**config.mk**
```make
export PLATFORM = asap7
export DESIGN_NAME = rgbw_frame_ctrl
export DESIGN_NICKNAME = d
export VERILOG_FILES = /design/src/rtl/rgbw_frame_ctrl.sv
export SDC_FILE = /design/constraint.sdc
export NUM_CORES = 1
export LEC_CHECK = 0
export BUFFER_PORTS_ARGS = -buffer_cell BUFx2_ASAP7_75t_R
export CAP_MARGIN = 30
export CORE_AREA = 1 1 32 32.2
export CORNER = WC
export CTS_CLUSTER_DIAMETER = 20
export CTS_CLUSTER_SIZE = 30
export DETAILED_ROUTE_END_ITERATION = 8
export DIE_AREA = 0 0 33 33.2
export MAX_ROUTING_LAYER = M5
export PLACE_DENSITY = 0.56
export SETUP_SLACK_MARGIN = 40.0
export SYNTH_ARGS = -nofsm -noshare
export SYNTH_HDL_FRONTEND = slang
export SYNTH_SLANG_ARGS = --single-unit
```
**constraint.sdc**
```tcl
# times in ps, capacitances in fF
create_clock -name clk -period 980 [get_ports clk]
set_input_delay 245 -clock clk [delete_from_list [all_inputs] [get_ports clk]]
set_output_delay 245 -clock clk [all_outputs]
set_load 10 [all_outputs]
```
**src/rtl/rgbw_frame_ctrl.sv**
```systemverilog
// Frame scheduler between the bit-to-word assembler and the RGBW output engine:
// captures strobed words into a FIFO, converts RGB to RGBW and sequences frame latching.
module rgbw_frame_ctrl #(
  parameter int FIFO_AW    = 4,
  parameter int LATCH_CLKS = 5280,
  parameter int LATCH_W    = 13
) (
  input  logic        clk,
  input  logic        rst,
  input  logic [31:0] in_word,
  input  logic        in_strobe,
  output logic [31:0] tx_word,
  output logic        tx_valid,
  input  logic        tx_ready,
  input  logic        tx_idle,
  output logic        tx_latch,
  output logic [15:0] frame_count,
  output logic        fifo_overflow
);

  localparam int DEPTH = 2 ** FIFO_AW;

  localparam logic [2:0] S_IDLE  = 3'd0;
  localparam logic [2:0] S_CONV  = 3'd1;
  localparam logic [2:0] S_SEND  = 3'd2;
  localparam logic [2:0] S_DRAIN = 3'd3;
  localparam logic [2:0] S_LATCH = 3'd4;

  logic               strobe_q;
  logic               pend_vld;
  logic [24:0]        pend_ent;
  logic [24:0]        mem [DEPTH];
  logic [FIFO_AW:0]   wr_ptr;
  logic [FIFO_AW:0]   rd_ptr;
  logic               fifo_full;
  logic               fifo_empty;
  logic               push;
  logic               pop;
  logic [2:0]         state;
  logic [24:0]        cur_ent;
  logic [LATCH_W-1:0] latch_cnt;
  logic [7:0]         g_in, r_in, b_in, w_min;
  logic               unused_in_bits;

  // Bits 29:24 of the assembler word carry nothing this block needs.
  assign unused_in_bits = ^in_word[29:24];

  // Pointers carry one extra wrap bit so full and empty differ only in the MSB.
  assign fifo_empty = (wr_ptr == rd_ptr);
  assign fifo_full  = (wr_ptr[FIFO_AW] != rd_ptr[FIFO_AW]) &&
                      (wr_ptr[FIFO_AW-1:0] == rd_ptr[FIFO_AW-1:0]);
  assign push       = pend_vld && !fifo_full;
  assign pop        = (state == S_IDLE) && !fifo_empty;

  // NOTE: sequential state uses non-blocking assignments so every register samples pre-edge values.
  always_ff @(posedge clk or posedge rst) begin
    if (rst) begin
      strobe_q <= 1'b0;
      pend_vld <= 1'b0;
      pend_ent <= '0;
    end else begin
      strobe_q <= in_strobe;
      pend_vld <= in_strobe && !strobe_q && in_word[31];
      pend_ent <= in_word[30] ? {1'b1, 24'h0} : {1'b0, in_word[23:0]};
    end
  end

  always_ff @(posedge clk or posedge rst) begin
    if (rst) begin
      wr_ptr        <= '0;
      rd_ptr        <= '0;
      fifo_overflow <= 1'b0;
    end else begin
      if (push) wr_ptr <= wr_ptr + 1'b1;
      if (pop)  rd_ptr <= rd_ptr + 1'b1;
      if (pend_vld && fifo_full) fifo_overflow <= 1'b1;
    end
  end

  // NOTE: storage has no reset; emptiness comes from the pointers, so stale contents are never read.
  always_ff @(posedge clk) begin
    if (push) mem[wr_ptr[FIFO_AW-1:0]] <= pend_ent;
  end

  // NOTE: every combinational output gets a default first so no latch is inferred.
  always_comb begin
    g_in  = cur_ent[7:0];
    r_in  = cur_ent[15:8];
    b_in  = cur_ent[23:16];
    w_min = g_in;
    if (r_in < w_min) w_min = r_in;
    if (b_in < w_min) w_min = b_in;
  end

  always_ff @(posedge clk or posedge rst) begin
    if (rst) begin
      state       <= S_IDLE;
      cur_ent     <= '0;
      tx_word     <= '0;
      tx_valid    <= 1'b0;
      tx_latch    <= 1'b0;
      latch_cnt   <= '0;
      frame_count <= '0;
    end else begin
      case (state)
        S_IDLE: begin
          if (pop) begin
            cur_ent <= mem[rd_ptr[FIFO_AW-1:0]];
            state   <= S_CONV;
          end
        end
        S_CONV: begin
          if (cur_ent[24]) begin
            state <= S_DRAIN;
          end else begin
            tx_word  <= {g_in - w_min, r_in - w_min, b_in - w_min, w_min};
            tx_valid <= 1'b1;
            state    <= S_SEND;
          end
        end
        S_SEND: begin
          if (tx_ready) begin
            tx_valid <= 1'b0;
            state    <= S_IDLE;
          end
        end
        S_DRAIN: begin
          // Latch only once the engine has shifted out every accepted pixel.
          if (tx_idle) begin
            latch_cnt <= LATCH_W'(LATCH_CLKS - 1);
            tx_latch  <= 1'b1;
            state     <= S_LATCH;
          end
        end
        S_LATCH: begin
          if (latch_cnt == '0) begin
            tx_latch    <= 1'b0;
            frame_count <= frame_count + 16'd1;
            state       <= S_IDLE;
          end else begin
            latch_cnt <= latch_cnt - 1'b1;
          end
        end
        default: state <= S_IDLE;
      endcase
    end
  end

endmodule

```
**asap7_excerpts/config.mk**
```make
# Excerpt of asap7/config.mk
# The design's config.mk overrides what is set with ?=.
export DONT_USE_CELLS          = *x1p*_ASAP7* *xp*_ASAP7*
export DONT_USE_CELLS          += SDF* ICG*
export MIN_ROUTING_LAYER       ?= M2
export MIN_CLK_ROUTING_LAYER   ?= M4
export MAX_ROUTING_LAYER       ?= M7
```
**asap7_excerpts/tech.lef**
```lef
# Excerpt of asap7/lef/asap7_tech_1x_201209.lef
LAYER M1
  TYPE ROUTING ;
  DIRECTION VERTICAL ;
  PITCH 0.036 ;
  WIDTH 0.018 ;
END M1
LAYER M2
  TYPE ROUTING ;
  DIRECTION HORIZONTAL ;
  WIDTH 0.018 ;
  PITCH 0.045 0.036 ;
END M2
LAYER M3
  TYPE ROUTING ;
  DIRECTION VERTICAL ;
  PITCH 0.036 ;
  WIDTH 0.018 ;
END M3
LAYER M4
  TYPE ROUTING ;
  DIRECTION HORIZONTAL ;
  PITCH 0.048 ;
  WIDTH 0.024 ;
END M4
LAYER M5
  TYPE ROUTING ;
  DIRECTION VERTICAL ;
  PITCH 0.048 ;
  WIDTH 0.024 ;
END M5
LAYER M6
  TYPE ROUTING ;
  DIRECTION HORIZONTAL ;
  PITCH 0.064 ;
  WIDTH 0.032 ;
END M6
LAYER M7
  TYPE ROUTING ;
  DIRECTION VERTICAL ;
  PITCH 0.064 ;
  WIDTH 0.032 ;
  TYPE ROUTING ;
  DIRECTION VERTICAL ;
END M7
# Excerpt of asap7/lef/asap7sc7p5t_28_R_1x_220121a.lef
SITE asap7sc7p5t
  CLASS CORE ;
  SIZE 0.054 BY 0.270 ;
END asap7sc7p5t
```
**asap7_excerpts/setRC.tcl**
```tcl
# Excerpt of asap7/setRC.tcl
# Resistance in kohm and capacitance in fF, per um of wire. Final timing uses extracted values instead.
set_layer_rc -layer M2 -resistance 4.62311E-02 -capacitance 1.84542E-01
set_layer_rc -layer M3 -resistance 3.63251E-02 -capacitance 1.53955E-01
set_layer_rc -layer M4 -resistance 2.03083E-02 -capacitance 1.89434E-01
set_layer_rc -layer M5 -resistance 1.93005E-02 -capacitance 1.71593E-01
set_layer_rc -layer M6 -resistance 1.18619E-02 -capacitance 1.76146E-01
set_layer_rc -layer M7 -resistance 1.25311E-02 -capacitance 1.47030E-01
set_wire_rc -signal -resistance 3.23151E-02 -capacitance 1.73323E-01
set_wire_rc -clock -resistance 5.13971E-02 -capacitance 1.44549E-01
```
**asap7_excerpts/cells.lib**
```liberty
/* An excerpt, not the whole library; the values are those that the flow read. Cells: for some kinds
   of gate, the type with the most instances after synthesis of the first run. It also covers part
   of the worst setup path after layout of the first run. Delay tables are given for some arcs of
   that path, cut to the rows and columns near its slews and loads. Where several tables fit an
   arc's edges, the slowest sets its delay; tables that set no delay on this path are left out.
   Units and nominal conditions, the same in each file, are given once. Other cells, attributes and
   tables are omitted. */
/* asap7/lib/NLDM/asap7sc7p5t_AO_RVT_SS_nldm_211120.lib.gz */
library (asap7sc7p5t_AO_RVT_SS_nldm_211120) {
  delay_model : table_lookup;
  capacitive_load_unit (1,ff);
  leakage_power_unit : "1pW";
  time_unit : "1ps";
  voltage_unit : "1V";
  nom_temperature : 100;
  nom_voltage : 0.63;
  operating_conditions (PVT_0P63V_100C) {
    process : 1;
    temperature : 100;
    voltage : 0.63;
  }
  lu_table_template (delay_template_7x7_x1) {
    variable_1 : input_net_transition;
    variable_2 : total_output_net_capacitance;
  }
  cell (AO21x2_ASAP7_75t_R) {
    area : 0.10206;
    pin (Y) {
      direction : output;
      function : "(A1 * A2) + (B)";
      max_capacitance : 92.16;
      timing () {
        related_pin : "B";
        timing_sense : positive_unate;
        timing_type : combinational;
        when : "(!A1 * A2)";
        cell_fall (delay_template_7x7_x1) {
          index_1 ("20, 40");
          index_2 ("1.44, 2.88");
          values ( \
            "42.0918, 47.4237", \
            "47.041, 52.3515" \
          );
        }
      }
    }
    pin (A1) {
      direction : input;
      capacitance : 0.514953;
    }
    pin (A2) {
      direction : input;
      capacitance : 0.529686;
    }
    pin (B) {
      direction : input;
      capacitance : 0.530288;
    }
  }
}
/* asap7/lib/NLDM/asap7sc7p5t_INVBUF_RVT_SS_nldm_220122.lib.gz */
library (asap7sc7p5t_INVBUF_RVT_SS_nldm_211120) {
  lu_table_template (delay_template_7x7_x1) {
    variable_1 : input_net_transition;
    variable_2 : total_output_net_capacitance;
  }
  cell (BUFx2_ASAP7_75t_R) {
    area : 0.0729;
    leakage_power () {
      value : 1885.9;
    }
    pin (Y) {
      direction : output;
      function : "A";
      max_capacitance : 92.16;
    }
    pin (A) {
      direction : input;
      capacitance : 0.5065;
    }
  }
  cell (BUFx6f_ASAP7_75t_R) {
    area : 0.1458;
    pin (Y) {
      direction : output;
      function : "A";
      max_capacitance : 184.32;
      timing () {
        related_pin : "A";
        timing_sense : positive_unate;
        timing_type : combinational;
        cell_rise (delay_template_7x7_x1) {
          index_1 ("10, 20, 40");
          index_2 ("2.88, 5.76, 11.52");
          values ( \
            "22.4354, 26.2877, 32.9521", \
            "26.0903, 29.8465, 36.5101", \
            "32.6793, 36.4116, 43.1712" \
          );
        }
      }
    }
    pin (A) {
      direction : input;
      capacitance : 1.11924;
    }
  }
  cell (INVx1_ASAP7_75t_R) {
    area : 0.04374;
    leakage_power () {
      value : 707.158;
    }
    pin (Y) {
      direction : output;
      function : "!A";
      max_capacitance : 46.08;
      timing () {
        related_pin : "A";
        timing_sense : negative_unate;
        timing_type : combinational;
        cell_fall (delay_template_7x7_x1) {
          index_1 ("40, 80, 160");
          index_2 ("0.72, 1.44");
          values ( \
            "17.9629, 23.5335", \
            "24.2246, 32.2549", \
            "32.7812, 43.8698" \
          );
        }
      }
    }
    pin (A) {
      direction : input;
      capacitance : 0.578766;
    }
  }
}
/* asap7/lib/NLDM/asap7sc7p5t_OA_RVT_SS_nldm_211120.lib.gz */
library (asap7sc7p5t_OA_RVT_SS_nldm_211120) {
  lu_table_template (delay_template_7x7_x1) {
    variable_1 : input_net_transition;
    variable_2 : total_output_net_capacitance;
  }
  cell (OA21x2_ASAP7_75t_R) {
    area : 0.10206;
    leakage_power () {
      value : 2495.68;
    }
    pin (Y) {
      direction : output;
      function : "(A1 * B) + (A2 * B)";
      max_capacitance : 92.16;
      timing () {
        related_pin : "A1";
        timing_sense : positive_unate;
        timing_type : combinational;
        cell_fall (delay_template_7x7_x1) {
          index_1 ("20, 40");
          index_2 ("1.44, 2.88, 5.76");
          values ( \
            "39.8877, 45.1951, 53.8744", \
            "44.634, 49.9064, 58.593" \
          );
        }
      }
    }
    pin (A1) {
      direction : input;
      capacitance : 0.513005;
    }
    pin (A2) {
      direction : input;
      capacitance : 0.542924;
    }
    pin (B) {
      direction : input;
      capacitance : 0.531608;
    }
  }
}
/* asap7/lib/NLDM/asap7sc7p5t_SEQ_RVT_SS_nldm_220123.lib */
library (asap7sc7p5t_SEQ_RVT_SS_nldm_220123) {
  cell (DFFHQNx1_ASAP7_75t_R) {
    area : 0.2916;
    leakage_power () {
      value : 3148.24;
    }
    pin (QN) {
      direction : output;
      function : "IQN";
      max_capacitance : 46.08;
    }
    pin (CLK) {
      direction : input;
      capacitance : 0.446638;
    }
    pin (D) {
      direction : input;
      capacitance : 0.524726;
    }
    ff (IQN,IQNN) {
      clocked_on : "CLK";
      next_state : "!D";
    }
  }
}
/* asap7/lib/NLDM/asap7sc7p5t_SIMPLE_RVT_SS_nldm_211120.lib.gz */
library (asap7sc7p5t_SIMPLE_RVT_SS_nldm_211120) {
  lu_table_template (delay_template_7x7_x1) {
    variable_1 : input_net_transition;
    variable_2 : total_output_net_capacitance;
  }
  cell (FAx1_ASAP7_75t_R) {
    area : 0.20412;
    pin (CON) {
      direction : output;
      function : "(!A * !B) + (!A * !CI) + (!B * !CI)";
      max_capacitance : 46.08;
      timing () {
        related_pin : "B";
        timing_sense : negative_unate;
        timing_type : combinational;
        when : "(!A * CI)";
        cell_rise (delay_template_7x7_x1) {
          index_1 ("10, 20, 40");
          index_2 ("1.44, 2.88");
          values ( \
            "42.1087, 60.6915", \
            "44.8425, 63.7825", \
            "50.8346, 69.5097" \
          );
        }
      }
    }
    pin (SN) {
      direction : output;
      function : "(A * B * !CI) + (A * !B * CI) + (!A * B * CI) + (!A * !B * !CI)";
      max_capacitance : 46.08;
    }
    pin (A) {
      direction : input;
      capacitance : 1.68142;
    }
    pin (B) {
      direction : input;
      capacitance : 1.83977;
    }
    pin (CI) {
      direction : input;
      capacitance : 1.3961;
    }
  }
  cell (NAND2x1_ASAP7_75t_R) {
    area : 0.08748;
    leakage_power () {
      value : 1019.9;
    }
    pin (Y) {
      direction : output;
      function : "(!A) + (!B)";
      max_capacitance : 46.08;
    }
    pin (A) {
      direction : input;
      capacitance : 0.924899;
    }
    pin (B) {
      direction : input;
      capacitance : 0.924444;
    }
  }
  cell (XNOR2x2_ASAP7_75t_R) {
    area : 0.16038;
    pin (Y) {
      direction : output;
      function : "(A * B) + (!A * !B)";
      max_capacitance : 92.16;
      timing () {
        related_pin : "A";
        timing_sense : negative_unate;
        timing_type : combinational;
        when : "!B";
        cell_rise (delay_template_7x7_x1) {
          index_1 ("10, 20, 40");
          index_2 ("1.44, 2.88, 5.76");
          values ( \
            "44.8623, 50.1019, 59.7303", \
            "47.3637, 52.6125, 62.2542", \
            "51.9142, 57.16, 66.8156" \
          );
        }
      }
    }
    pin (A) {
      direction : input;
      capacitance : 0.902191;
    }
    pin (B) {
      direction : input;
      capacitance : 0.858791;
    }
  }
}
```
== Cells and area after synthesis of the first run, for the excerpt's cell types ==
Cells by type
  NAND2x1: number 443, area 38.754 um2
  DFFHQNx1: number 400, area 116.640 um2
  INVx1: number 311, area 13.603 um2
  OA21x2: number 274, area 27.964 um2
  BUFx2: number 226, area 16.475 um2
  XNOR2x2: number 49, area 7.859 um2
  BUFx6f: number 5, area 0.729 um2
  FAx1: number 3, area 0.612 um2
  AO21x2: number 1, area 0.102 um2
  types not in the excerpt (41): number 1189, area 158.514 um2
  all cells: number 2901, area 381.252 um2

== Slew, load and delay along the final worst setup path of the first run ==
Loads are pin plus wire capacitance. Wire resistance can move a delay away from a plain table lookup.
Launch
  path kind: register to register
  launch clock arrival: 136.7 ps
Arcs
  DFFASRHQNx1: timing arc CLK->QN, edge in and out rise->fall, input wire delay 0.0 ps, slew at the input 29.5 ps, fanout 4, load 3.32 fF, arc delay 115.8 ps
  AO22x2: timing arc B2->Y, edge in and out fall->fall, input wire delay 0.3 ps, slew at the input 65.2 ps, fanout 1, load 0.52 fF, arc delay 51.8 ps
  OA211x2: timing arc B->Y, edge in and out fall->fall, input wire delay 0.0 ps, slew at the input 14.7 ps, fanout 5, load 3.08 fF, arc delay 62.6 ps
  OA21x2: timing arc A1->Y, edge in and out fall->fall, input wire delay 0.5 ps, slew at the input 33.0 ps, fanout 5, load 3.19 fF, arc delay 49.0 ps
  OR3x1: timing arc A->Y, edge in and out fall->fall, input wire delay 0.5 ps, slew at the input 27.2 ps, fanout 1, load 0.60 fF, arc delay 44.3 ps
  OA21x2: timing arc B->Y, edge in and out fall->fall, input wire delay 0.0 ps, slew at the input 17.3 ps, fanout 2, load 1.57 fF, arc delay 29.7 ps
  AND2x4: timing arc B->Y, edge in and out fall->fall, input wire delay 0.1 ps, slew at the input 18.4 ps, fanout 2, load 2.41 fF, arc delay 31.0 ps
  FAx1: timing arc B->CON, edge in and out fall->rise, input wire delay 0.1 ps, slew at the input 16.0 ps, fanout 3, load 2.26 fF, arc delay 54.4 ps
  OA31x2: timing arc A3->Y, edge in and out rise->rise, input wire delay 0.1 ps, slew at the input 99.6 ps, fanout 2, load 1.29 fF, arc delay 61.9 ps
  OR3x1: timing arc C->Y, edge in and out rise->rise, input wire delay 0.1 ps, slew at the input 21.3 ps, fanout 2, load 1.80 fF, arc delay 33.6 ps
  BUFx6f: timing arc A->Y, edge in and out rise->rise, input wire delay 0.1 ps, slew at the input 31.4 ps, fanout 7, load 5.33 fF, arc delay 32.9 ps
  AOI221x1: timing arc B2->Y, edge in and out rise->fall, input wire delay 0.2 ps, slew at the input 19.4 ps, fanout 1, load 0.58 fF, arc delay 20.6 ps
  AO21x2: timing arc B->Y, edge in and out fall->fall, input wire delay 0.0 ps, slew at the input 39.8 ps, fanout 2, load 1.84 fF, arc delay 48.4 ps
  AND2x4: timing arc B->Y, edge in and out fall->fall, input wire delay 0.2 ps, slew at the input 20.1 ps, fanout 2, load 2.63 fF, arc delay 32.0 ps
  FAx1: timing arc CI->CON, edge in and out fall->rise, input wire delay 0.1 ps, slew at the input 14.5 ps, fanout 2, load 1.39 fF, arc delay 39.4 ps
  INVx1: timing arc A->Y, edge in and out rise->fall, input wire delay 0.1 ps, slew at the input 71.5 ps, fanout 1, load 0.73 fF, arc delay 23.0 ps
  MAJx2: timing arc A->Y, edge in and out fall->fall, input wire delay 0.1 ps, slew at the input 23.9 ps, fanout 2, load 2.38 fF, arc delay 47.8 ps
  MAJx2: timing arc C->Y, edge in and out fall->fall, input wire delay 0.4 ps, slew at the input 24.2 ps, fanout 1, load 1.05 fF, arc delay 45.2 ps
  XNOR2x2: timing arc A->Y, edge in and out fall->rise, input wire delay 0.1 ps, slew at the input 16.9 ps, fanout 1, load 0.60 fF, arc delay 43.5 ps
  OA21x2: timing arc A2->Y, edge in and out rise->rise, input wire delay 0.0 ps, slew at the input 13.7 ps, fanout 1, load 0.60 fF, arc delay 29.0 ps
At the end point
  arrival time: 1035.7 ps
  data required time: 1081.9 ps
  path slack: 46.2 ps

==> results of run 1 <==
-- metrics by stage --
stage / power, mW / cell area [sq um] / hold WS [ps] / worst slack [ps]
6_report: 1.489 / 400.5 / 75.34 / 46.20
5_1_grt: 1.535 / 400.5 / 78.80 / 14.84
4_1_cts: 1.493 / 399.0 / 75.71 / 37.33
3_5_place_dp: 1.224 / 390.6 / 77.62 / 5.141
3_3_place_gp: 1.216 / 390.6 / 76.00 / 11.52
2_1_floorplan: 1.175 / 387.0 / 73.57 / 17.10
-- state kept, by name, indices dropped and copies added (netlist names) --
register,cells
state,3
mem,400
tx_word,32
cur_ent,25
tx_valid,1
strobe_q,1
wr_ptr,5
rd_ptr,5
fifo_overflow,1
frame_count,16
pend_vld,1
latch_cnt,13
pend_ent,25
tx_latch,1
-- final cells by class --
cell class | count | area [sq um]
fill | 4756 | 560.3
sequential | 529 | 165.5
clock inverter | 2 | 0.4666
tie | 129 | 5.642
timing repair buffer | 183 | 14.61
clock buffer | 34 | 7.246
inverter | 313 | 13.89
multi-input combinational | 1825 | 184.7
tap | 288 | 8.398
-- repair_timing --
action | in CTS | in global routing
gates resized for setup | 6 | 4
pin swaps | 5 | 13
setup endpoints to repair | 8 | 9
hold buffers | 0 | 0
gates cloned | 0 | 0
setup buffers | 7 | 17
-- cell usage after synthesis (3+ instances only) --
library cell             count  share of area
AO22x1_ASAP7_75t_R           3         0.0010
OA21x2_ASAP7_75t_R         274          0.073
MAJx2_ASAP7_75t_R           11         0.0038
XOR2x2_ASAP7_75t_R           5         0.0021
BUFx6f_ASAP7_75t_R           5         0.0019
AOI221x1_ASAP7_75t_R         6         0.0032
OAI21x1_ASAP7_75t_R         13         0.0040
OR4x1_ASAP7_75t_R            5         0.0013
DFFASRHQNx1_ASAP7_75t_R    129           0.13
OAI22x1_ASAP7_75t_R          5         0.0019
AND3x1_ASAP7_75t_R         175          0.040
AOI22x1_ASAP7_75t_R          5         0.0019
OA211x2_ASAP7_75t_R        212          0.065
XNOR2x2_ASAP7_75t_R         49          0.021
NOR2x1_ASAP7_75t_R          22         0.0050
AOI21x1_ASAP7_75t_R        203          0.062
DFFHQNx1_ASAP7_75t_R       400           0.31
BUFx2_ASAP7_75t_R          226          0.043
XNOR2x1_ASAP7_75t_R          3         0.0014
AO21x1_ASAP7_75t_R          37         0.0085
AO221x1_ASAP7_75t_R          5         0.0019
AND4x1_ASAP7_75t_R           3        0.00080
AO32x1_ASAP7_75t_R           5         0.0015
INVx1_ASAP7_75t_R          311          0.036
OR3x1_ASAP7_75t_R          155          0.036
FAx1_ASAP7_75t_R             3         0.0016
NAND2x1_ASAP7_75t_R        443           0.10
OR2x2_ASAP7_75t_R           18         0.0041
AND2x2_ASAP7_75t_R         147          0.034
-- how the worst min path moves through the flow --
stage | slack [ps] | to | cells past startpoint | from
after global routing | 79 | pend_vld | 1 | strobe_q
after floorplan | 74 | mem[13][24] | 1 | mem[13][24]
after detailed placement | 78 | mem[13][24] | 1 | mem[13][24]
after CTS | 76 | pend_vld | 1 | strobe_q
final | 75 | pend_vld | 1 | strobe_q
after global placement | 76 | mem[13][24] | 1 | mem[13][24]
-- per-layer routing --
layer	global-route usage	vias up	routed length (um)
M4	0.01174	90	553
M6	-	0	0
M5	0.009929	0	119
M2	0.2324	14680	3695
M3	0.2038	1058	4491
M7	-	-	0
M1	-	9645	-
-- cells by family after synthesis --
| family | synth area share |
|---|---|
| other | 0.0001147 |
| adders and majority gates | 0.005392 |
| buffers and inverters | 0.08176 |
| AOI/OAI and AO/OA | 0.2283 |
| xor gates and xnor gates | 0.02455 |
| DFF | 0.4342 |
| and+or+nand+nor | 0.2257 |
-- power by group --
part / switching (mW) / internal [mW] / total (mW)
registers: 0.0912 / 0.738 / 0.831
logic: 0.165 / 0.208 / 0.377
clock network: 0.161 / 0.119 / 0.281
total: 0.418 / 1.07 / 1.49
==> results.md, run 1 <==
| Step | Parameter | This run |
|:---|:---|:---|
| status | Outcome | finished, final reports clean |
| worst hold path | Class of the tightest hold or removal check | reg2reg |
| setup path | Delay contributed by the slowest stage of the critical path | 116 ps |
| floorplanning | Die Y | 33.20 um |
| cells and area | Final instance count without filler cells | 3303 |
| synth | Synthesized netlist cell count | 2901 |
| clock tree | Clock H-tree levels | 1 |
| clock tree | Number of buffers between clock root and the deepest sink | 3 |
| routing | Starting DRC count in detailed routing | 486 |
| clock tree | Number of buffers added by the clock tree synthesis step | 21 |
| setup path | Startpoint class of the critical path | register |
| place | Count of port buffers added during placement | 81 |
| setup path | Crit Path Category | reg2reg |
| setup path | Worst R2R Setup Slack | 46 ps |
| global route | Total GRT Usage | 0.1234 |
| sta | Final critical-path share of the clock period | 0.9529 |
| floorplanning | Core Rows | 115 |
| synth | Count of different cell masters after synthesis | 50 |
| clock tree | Clock insertion delay at the later pin of the skew report | 139 ps |
| pwr | Power density over cell area | 3717 nW/um^2 |
| sta | Max-Slew Margin vs Limit | 0.1632 |
| cells and area | Commonest cells after routing, fill and taps aside | NAND2x1_ASAP7_75t_R, DFFHQNx1_ASAP7_75t_R, INVx1_ASAP7_75t_R |
| routing | DRC errors left | 0 |
| pwr | Leak | 5120 nW |
| floorplanning | Initial standard-cell utilization of the core | 0.3968 |
| setup path | R2R Path End | tx_word[20] |
| cells and area | Nets | 3042 |
| place | Detailed placer's ending HPWL | 5539 um |
| cells and area | Most frequent standard cell in the layout excluding fill and tap cells | NAND2x1_ASAP7_75t_R |
| sta | Clock period minus final worst setup slack | 933.8 ps |
| floorplanning | Die outline area | 1096 sq um |
| synth | Synthesized area | 381.3 sq um |
| global route | Vias in the first global route | 22930 |
| routing | Total iterations of the first detailed-routing run | 4 |
| sta | Summed negative setup slack over all endpoints | 0 ps |
| run | Max_cap viols | 0 |
| setup path | Reg-to-reg startpoint | cur_ent[5] |
| global route | Total global routing overflow | 0 |
| setup path | Register-to-Register Path Depth | 19 |
| routing | Drt wl/cell | 2.682 um |
| cells and area | N_diodes | 0 |
| global route | Pin count of the biggest net entering global routing | 99 |
| setup path | Timing startpoint of the critical path | cur_ent[5] |
| sta | Unrepaired setup endpoints after global routing | yes |
| cells and area | Final core utilization | 0.4169 |
| routing | Vias per cell | 7.711 |
| sta | Worst clock skew | 15.40 ps |
| cells and area | Area growth syn-to-layout | 5.048% |
| pwr | IR drop worst, VDD | 1606 uV |
| setup path | Top delay family on crit path | compound AO/OA/AOI/OAI gates |
| sta | Number of pins with negative max-slew slack in the final report | 0 |
| setup path | Max Fanout on Critical Path | 7 |
| routing | Post-detailed-routing wire length | 8859 um |
| synth | Synthesized area divided by synthesized cell count | 0.1314 sq um |
| synth | Commonest register cell after synthesis | DFFHQNx1_ASAP7_75t_R |
| setup path | Worst path buffer plus inverter count | 2 |
| sta | Fmax | 1071 MHz |
| floorplanning | CORE AREA | 960.7 sq um |
| floorplanning | Die X-Extent | 33 um |
| synth | #FFs+latches synth | 529 |
| setup path | Slowest cell on crit path | DFFASRHQNx1_ASAP7_75t_R |
| place | Gpl congestion | 0.6027 |
| setup path | Data arrival, critical path | 1036 ps |
| cells and area | Share of layout cells above drive strength 1 | 0.3181 |
| synth | Number of warning messages in the yosys log | 1 |
| place | Post-placement cell count | 3243 |
| sta | Total setup violations reported at the end of the flow | 0 |
| setup path | Cells traversed along the worst timing path | AO22x2, OA211x2, OA21x2, OR3x1, OA21x2, AND2x4, FAx1, OA31x2, OR3x1, BUFx6f, AOI221x1, AO21x2, AND2x4, FAx1, INVx1, MAJx2, MAJx2, XNOR2x2, OA21x2 |
| clock tree | Reg clk slew, reported paths | 31 ps |
| setup path | Worst setup path endpoint | tx_word[20] |
| floorplanning | Count of boundary I/O pins | 88 |
| clock tree | Clock tree from TritonCTS | built |
| clock tree | Library cell used as clock root buffer | BUFx8_ASAP7_75t_R |
| setup path | Total stage count of the critical path | 19 |
| global route | Global-route wire length before repair | 13180 um |
| synth | Share of synthesized registers carrying an async set or reset | 0.2439 |
| sta | Final hold violation count | 0 |
| routing | Vias post-DR | 25470 |
| synth | Portion of the post-synthesis area used by sequential elements | 0.4342 |
| clock tree | # clock sinks | 529 |
| routing | Number of nets with antenna violations after routing | 0 |
| setup path | Endpoint required time on the critical path | 1082 ps |
| setup path | Sort of element at the end of the critical path | register |
| sta | Slew at the pin with the worst max-slew slack | 267.8 ps |
| setup path | Cell mode on critical path | OA21x2_ASAP7_75t_R |
Note: power is estimated with default switching activity, not from simulation.
==> run 2, diff against run 1 <==
--- a/config.mk
+++ b/config.mk
@@ -9,11 +9,11 @@
 export CAP_MARGIN = 30
 export CORE_AREA = 1 1 32 32.2
 export CORNER = WC
+export CTS_BUF_LIST = BUFx8_ASAP7_75t_R BUFx16f_ASAP7_75t_R
 export CTS_CLUSTER_DIAMETER = 20
 export CTS_CLUSTER_SIZE = 30
 export DETAILED_ROUTE_END_ITERATION = 8
 export DIE_AREA = 0 0 33 33.2
-export MAX_ROUTING_LAYER = M5
 export PLACE_DENSITY = 0.56
 export SETUP_SLACK_MARGIN = 40.0
 export SYNTH_ARGS = -nofsm -noshare
==> run 2 against run 1 <==
Net effect: the flow now finishes with violations (slew limit); first-iteration DRC count unchanged; routed wire length fell by 0.10%; largest power group unchanged; critical endpoint unchanged; core utilization down 0.050 points; clock power down 2%; flip-flop and latch count unchanged.
==> results.md, run 2 (synthesis results as in run 1) <==
| Step | Parameter | This run | vs previous |
|:---|:---|:---|:---|
| status | Outcome | complete, but fails checks |  |
| status | Failing checks | slew limit |  |
| sta | Clock period minus final worst setup slack | 938.6 ps | +4.806 ps |
| sta | Summed negative setup slack over all endpoints | 0 ps | unchanged |
| sta | Unrepaired setup endpoints after global routing | yes |  |
| worst hold path | Class of the tightest hold or removal check | reg2reg |  |
| routing | Number of nets with antenna violations after routing | 0 | unchanged |
| floorplanning | CORE AREA | 960.7 sq um | unchanged |
| routing | DRC errors left | 0 | unchanged |
| clock tree | Clock insertion delay at the later pin of the skew report | 143 ps | +4 ps |
| cells and area | N_diodes | 0 | unchanged |
| cells and area | Number of flip-flops in the largest register | 400 | unchanged |
| place | Detailed placer's ending HPWL | 5523 um | -0.29% |
| clock tree | # clock sinks | 529 | unchanged |
| setup path | Timing startpoint of the critical path | cur_ent[13] |  |
| setup path | R2R Path End | tx_word[20] |  |
| pwr | Leak | 5105 nW | -0.28% |
| pwr | Power density over cell area | 3706 nW/um^2 | -0.30% |
| sta | Max-Slew Margin vs Limit | -0.006181 | -0.1694 |
| setup path | Max Fanout on Critical Path | 7 | unchanged |
| routing | Drt wl/cell | 2.679 um | -0.10% |
| worst hold path | Hold Path Cell Cnt | 1 | unchanged |
| sta | Final hold violation count | 0 | unchanged |
| routing | Vias per cell | 7.774 | +0.81% |
| global route | Total global routing overflow | 0 | unchanged |
| clock tree | Number of buffers added by the clock tree synthesis step | 21 | unchanged |
| floorplanning | Core Rows | 115 | unchanged |
| setup path | Register-to-Register Path Depth | 21 | +2 |
| worst hold path | Source of the worst hold timing path | mem[13][24] |  |
| cells and area | Most frequent standard cell in the layout excluding fill and tap cells | NAND2x1_ASAP7_75t_R |  |
| floorplanning | Die X-Extent | 33 um | unchanged |
| cells and area | Total area of multi-input combinational cells | 184.7 sq um | about the same |
| clock tree | Reg clk slew, reported paths | 36 ps | +5 ps |
| cells and area | Area taken by flip-flops and latches | 165.5 sq um | unchanged |
| pwr | Power share of the clock group | 0.185 | -0.003 |
| routing | Starting DRC count in detailed routing | 486 | unchanged |
| global route | Global-route wire length before repair | 13150 um | -0.20% |
| clock tree | Library cell used as clock root buffer | BUFx8_ASAP7_75t_R |  |
| setup path | Crit Path Category | reg2reg |  |
| pwr | Switching power | 0.4194 mW | +0.40% |
| place | Post-placement cell count | 3243 | unchanged |
| setup path | Startpoint class of the critical path | register |  |
| floorplanning | Initial standard-cell utilization of the core | 0.3968 | unchanged |
| global route | Total GRT Usage | 0.09441 | -0.02894 |
| cells and area | Fillers | 4743 | -0.27% |
| routing | Post-detailed-routing wire length | 8850 um | -0.10% |
| sta | Slew at the pin with the worst max-slew slack | 322.0 ps | +54.22 ps |
| routing | Total iterations of the first detailed-routing run | 4 | unchanged |
| clock tree | Number of buffers between clock root and the deepest sink | 3 | unchanged |
| clock tree | Hold buffers post-CTS | 0 | unchanged |
| floorplanning | Die Y | 33.20 um | unchanged |
| setup path | Endpoint required time on the critical path | 1089 ps | +7 ps |
| place | Gpl congestion | 0.5528 | -8.3% |
| floorplanning | Count of boundary I/O pins | 88 | unchanged |
| worst hold path | Endpoint of the worst hold path | mem[13][24] |  |
| cells and area | Commonest cells after routing, fill and taps aside | NAND2x1_ASAP7_75t_R, DFFHQNx1_ASAP7_75t_R, INVx1_ASAP7_75t_R |  |
| sta | Number of pins with negative max-slew slack in the final report | 8 | +8 |
| cells and area | Area growth syn-to-layout | 4.922% |  |
| pwr | Proportion of power drawn by flip-flops and latches | 0.560 | +0.002 |
| floorplanning | Die outline area | 1096 sq um | unchanged |
| sta | Final critical-path share of the clock period | 0.9578 | +0.004904 |
| sta | Fmax | 1065 MHz | -0.51% |
| cells and area | Final instance count without filler cells | 3303 | unchanged |
| sta | Worst clock skew | 18.92 ps | +3.522 ps |
| cells and area | Share of layout cells above drive strength 1 | 0.3128 | -0.005307 |
| sta | Total setup violations reported at the end of the flow | 0 | unchanged |
| global route | Vias in the first global route | 22850 | -0.38% |
| cells and area | Nets | 3040 | -0.066% |
| routing | Vias post-DR | 25680 | +0.81% |
| global route | Pin count of the biggest net entering global routing | 99 | unchanged |
| place | Count of port buffers added during placement | 81 | unchanged |
| pwr | Internal power | 1.058 mW | -0.74% |
| clock tree | Clock H-tree levels | 1 | unchanged |
| setup path | Reg-to-reg startpoint | cur_ent[13] |  |
| pwr | Switching share of total power | 0.2829 | +0.002304 |
| run | Max_cap viols | 0 | unchanged |
| setup path | Sort of element at the end of the critical path | register |  |
| setup path | Worst R2R Setup Slack | 41 ps | -5 ps |
| setup path | Data arrival, critical path | 1047 ps | +12 ps |
| clock tree | Clock tree from TritonCTS | built |  |
| pwr | Portion of total power attributed to combinational logic | 0.255 | +0.002 |
| pwr | IR drop worst, VDD | 1425 uV | -11% |
==> run 2: worst max-delay path: stages (launching register included) <==
cell                     delay [ps]
DFFASRHQNx1_ASAP7_75t_R         112
INVx3_ASAP7_75t_R                17
BUFx2_ASAP7_75t_R                37
NAND2x1_ASAP7_75t_R              17
AND5x1_ASAP7_75t_R               66
NAND3x1_ASAP7_75t_R              30
AND2x2_ASAP7_75t_R               40
OA21x2_ASAP7_75t_R               40
AND2x4_ASAP7_75t_R               32
FAx1_ASAP7_75t_R                 56
OA31x2_ASAP7_75t_R               63
OR3x1_ASAP7_75t_R                34
BUFx6f_ASAP7_75t_R               33
AOI221x1_ASAP7_75t_R             21
AO21x2_ASAP7_75t_R               48
AND2x4_ASAP7_75t_R               32
FAx1_ASAP7_75t_R                 39
INVx1_ASAP7_75t_R                22
MAJx2_ASAP7_75t_R                48
MAJx2_ASAP7_75t_R                45
XNOR2x2_ASAP7_75t_R              44
OA21x2_ASAP7_75t_R               29
==> run 2: per-stage QoR <==
| stage | setup WS, ps | hold WS [ps] | util | power (mW) | instance area, sq um |
|---|---|---|---|---|---|
| 4_1_cts | 31.06 | 77.48 | 0.4148 | 1.487 | 398.6 |
| 5_1_grt | 8.890 | 80.30 | 0.4164 | 1.528 | 400.0 |
| 3_3_place_gp | 11.59 | 75.99 | 0.4066 | 1.216 | 390.6 |
| 6_report | 41.40 | 76.96 | 0.4164 | 1.482 | 400.0 |
| 2_1_floorplan | 17.10 | 73.57 | - | 1.175 | 387.0 |
| 3_5_place_dp | 6.948 | 77.49 | 0.4066 | 1.224 | 390.6 |
==> run 2: timing repair <==
action	CTS	global route
setup endpoints to repair	8	8
gates resized for setup	6	4
pin swaps	3	16
setup buffers	5	17
==> run 2: layout make-up <==
class,instances,share of cell area
Clock buffer,21,0.01575
Inverter,313,0.03474
Tie cell,129,0.01411
Timing Repair Buffer,181,0.03608
Tap cell,288,0.02099
Clock inverter,17,0.002807
Multi-Input combinational cell,1825,0.4617
Sequential cell,529,0.4138
==> run 2: worst max path at each step <==
stage	endpoint	slack [ps]	cells past startpoint
after global routing	tx_word[20]	9	20
after global placement	tx_word[20]	12	20
after detailed placement	tx_word[20]	7	20
after CTS	tx_word[20]	31	20
final	tx_word[20]	41	21
after floorplan	tx_word[20]	17	18
==> run 2: power groups by stage <==
stage,Combinational [mW],Sequential [mW],Clock [mW]
2_1_floorplan,0.340,0.835,0
3_3_place_gp,0.367,0.848,0
4_1_cts,0.376,0.832,0.279
3_5_place_dp,0.373,0.850,0
6_report,0.378,0.831,0.274
5_1_grt,0.398,0.839,0.291
==> run 2: layer usage <==
metal  GRT usage  routed length [um]
M2        0.2321                3662
M3        0.2017                4480
M4       0.01385                 589
M5      0.009279                 117
M6             0                   0
M7             0                   0
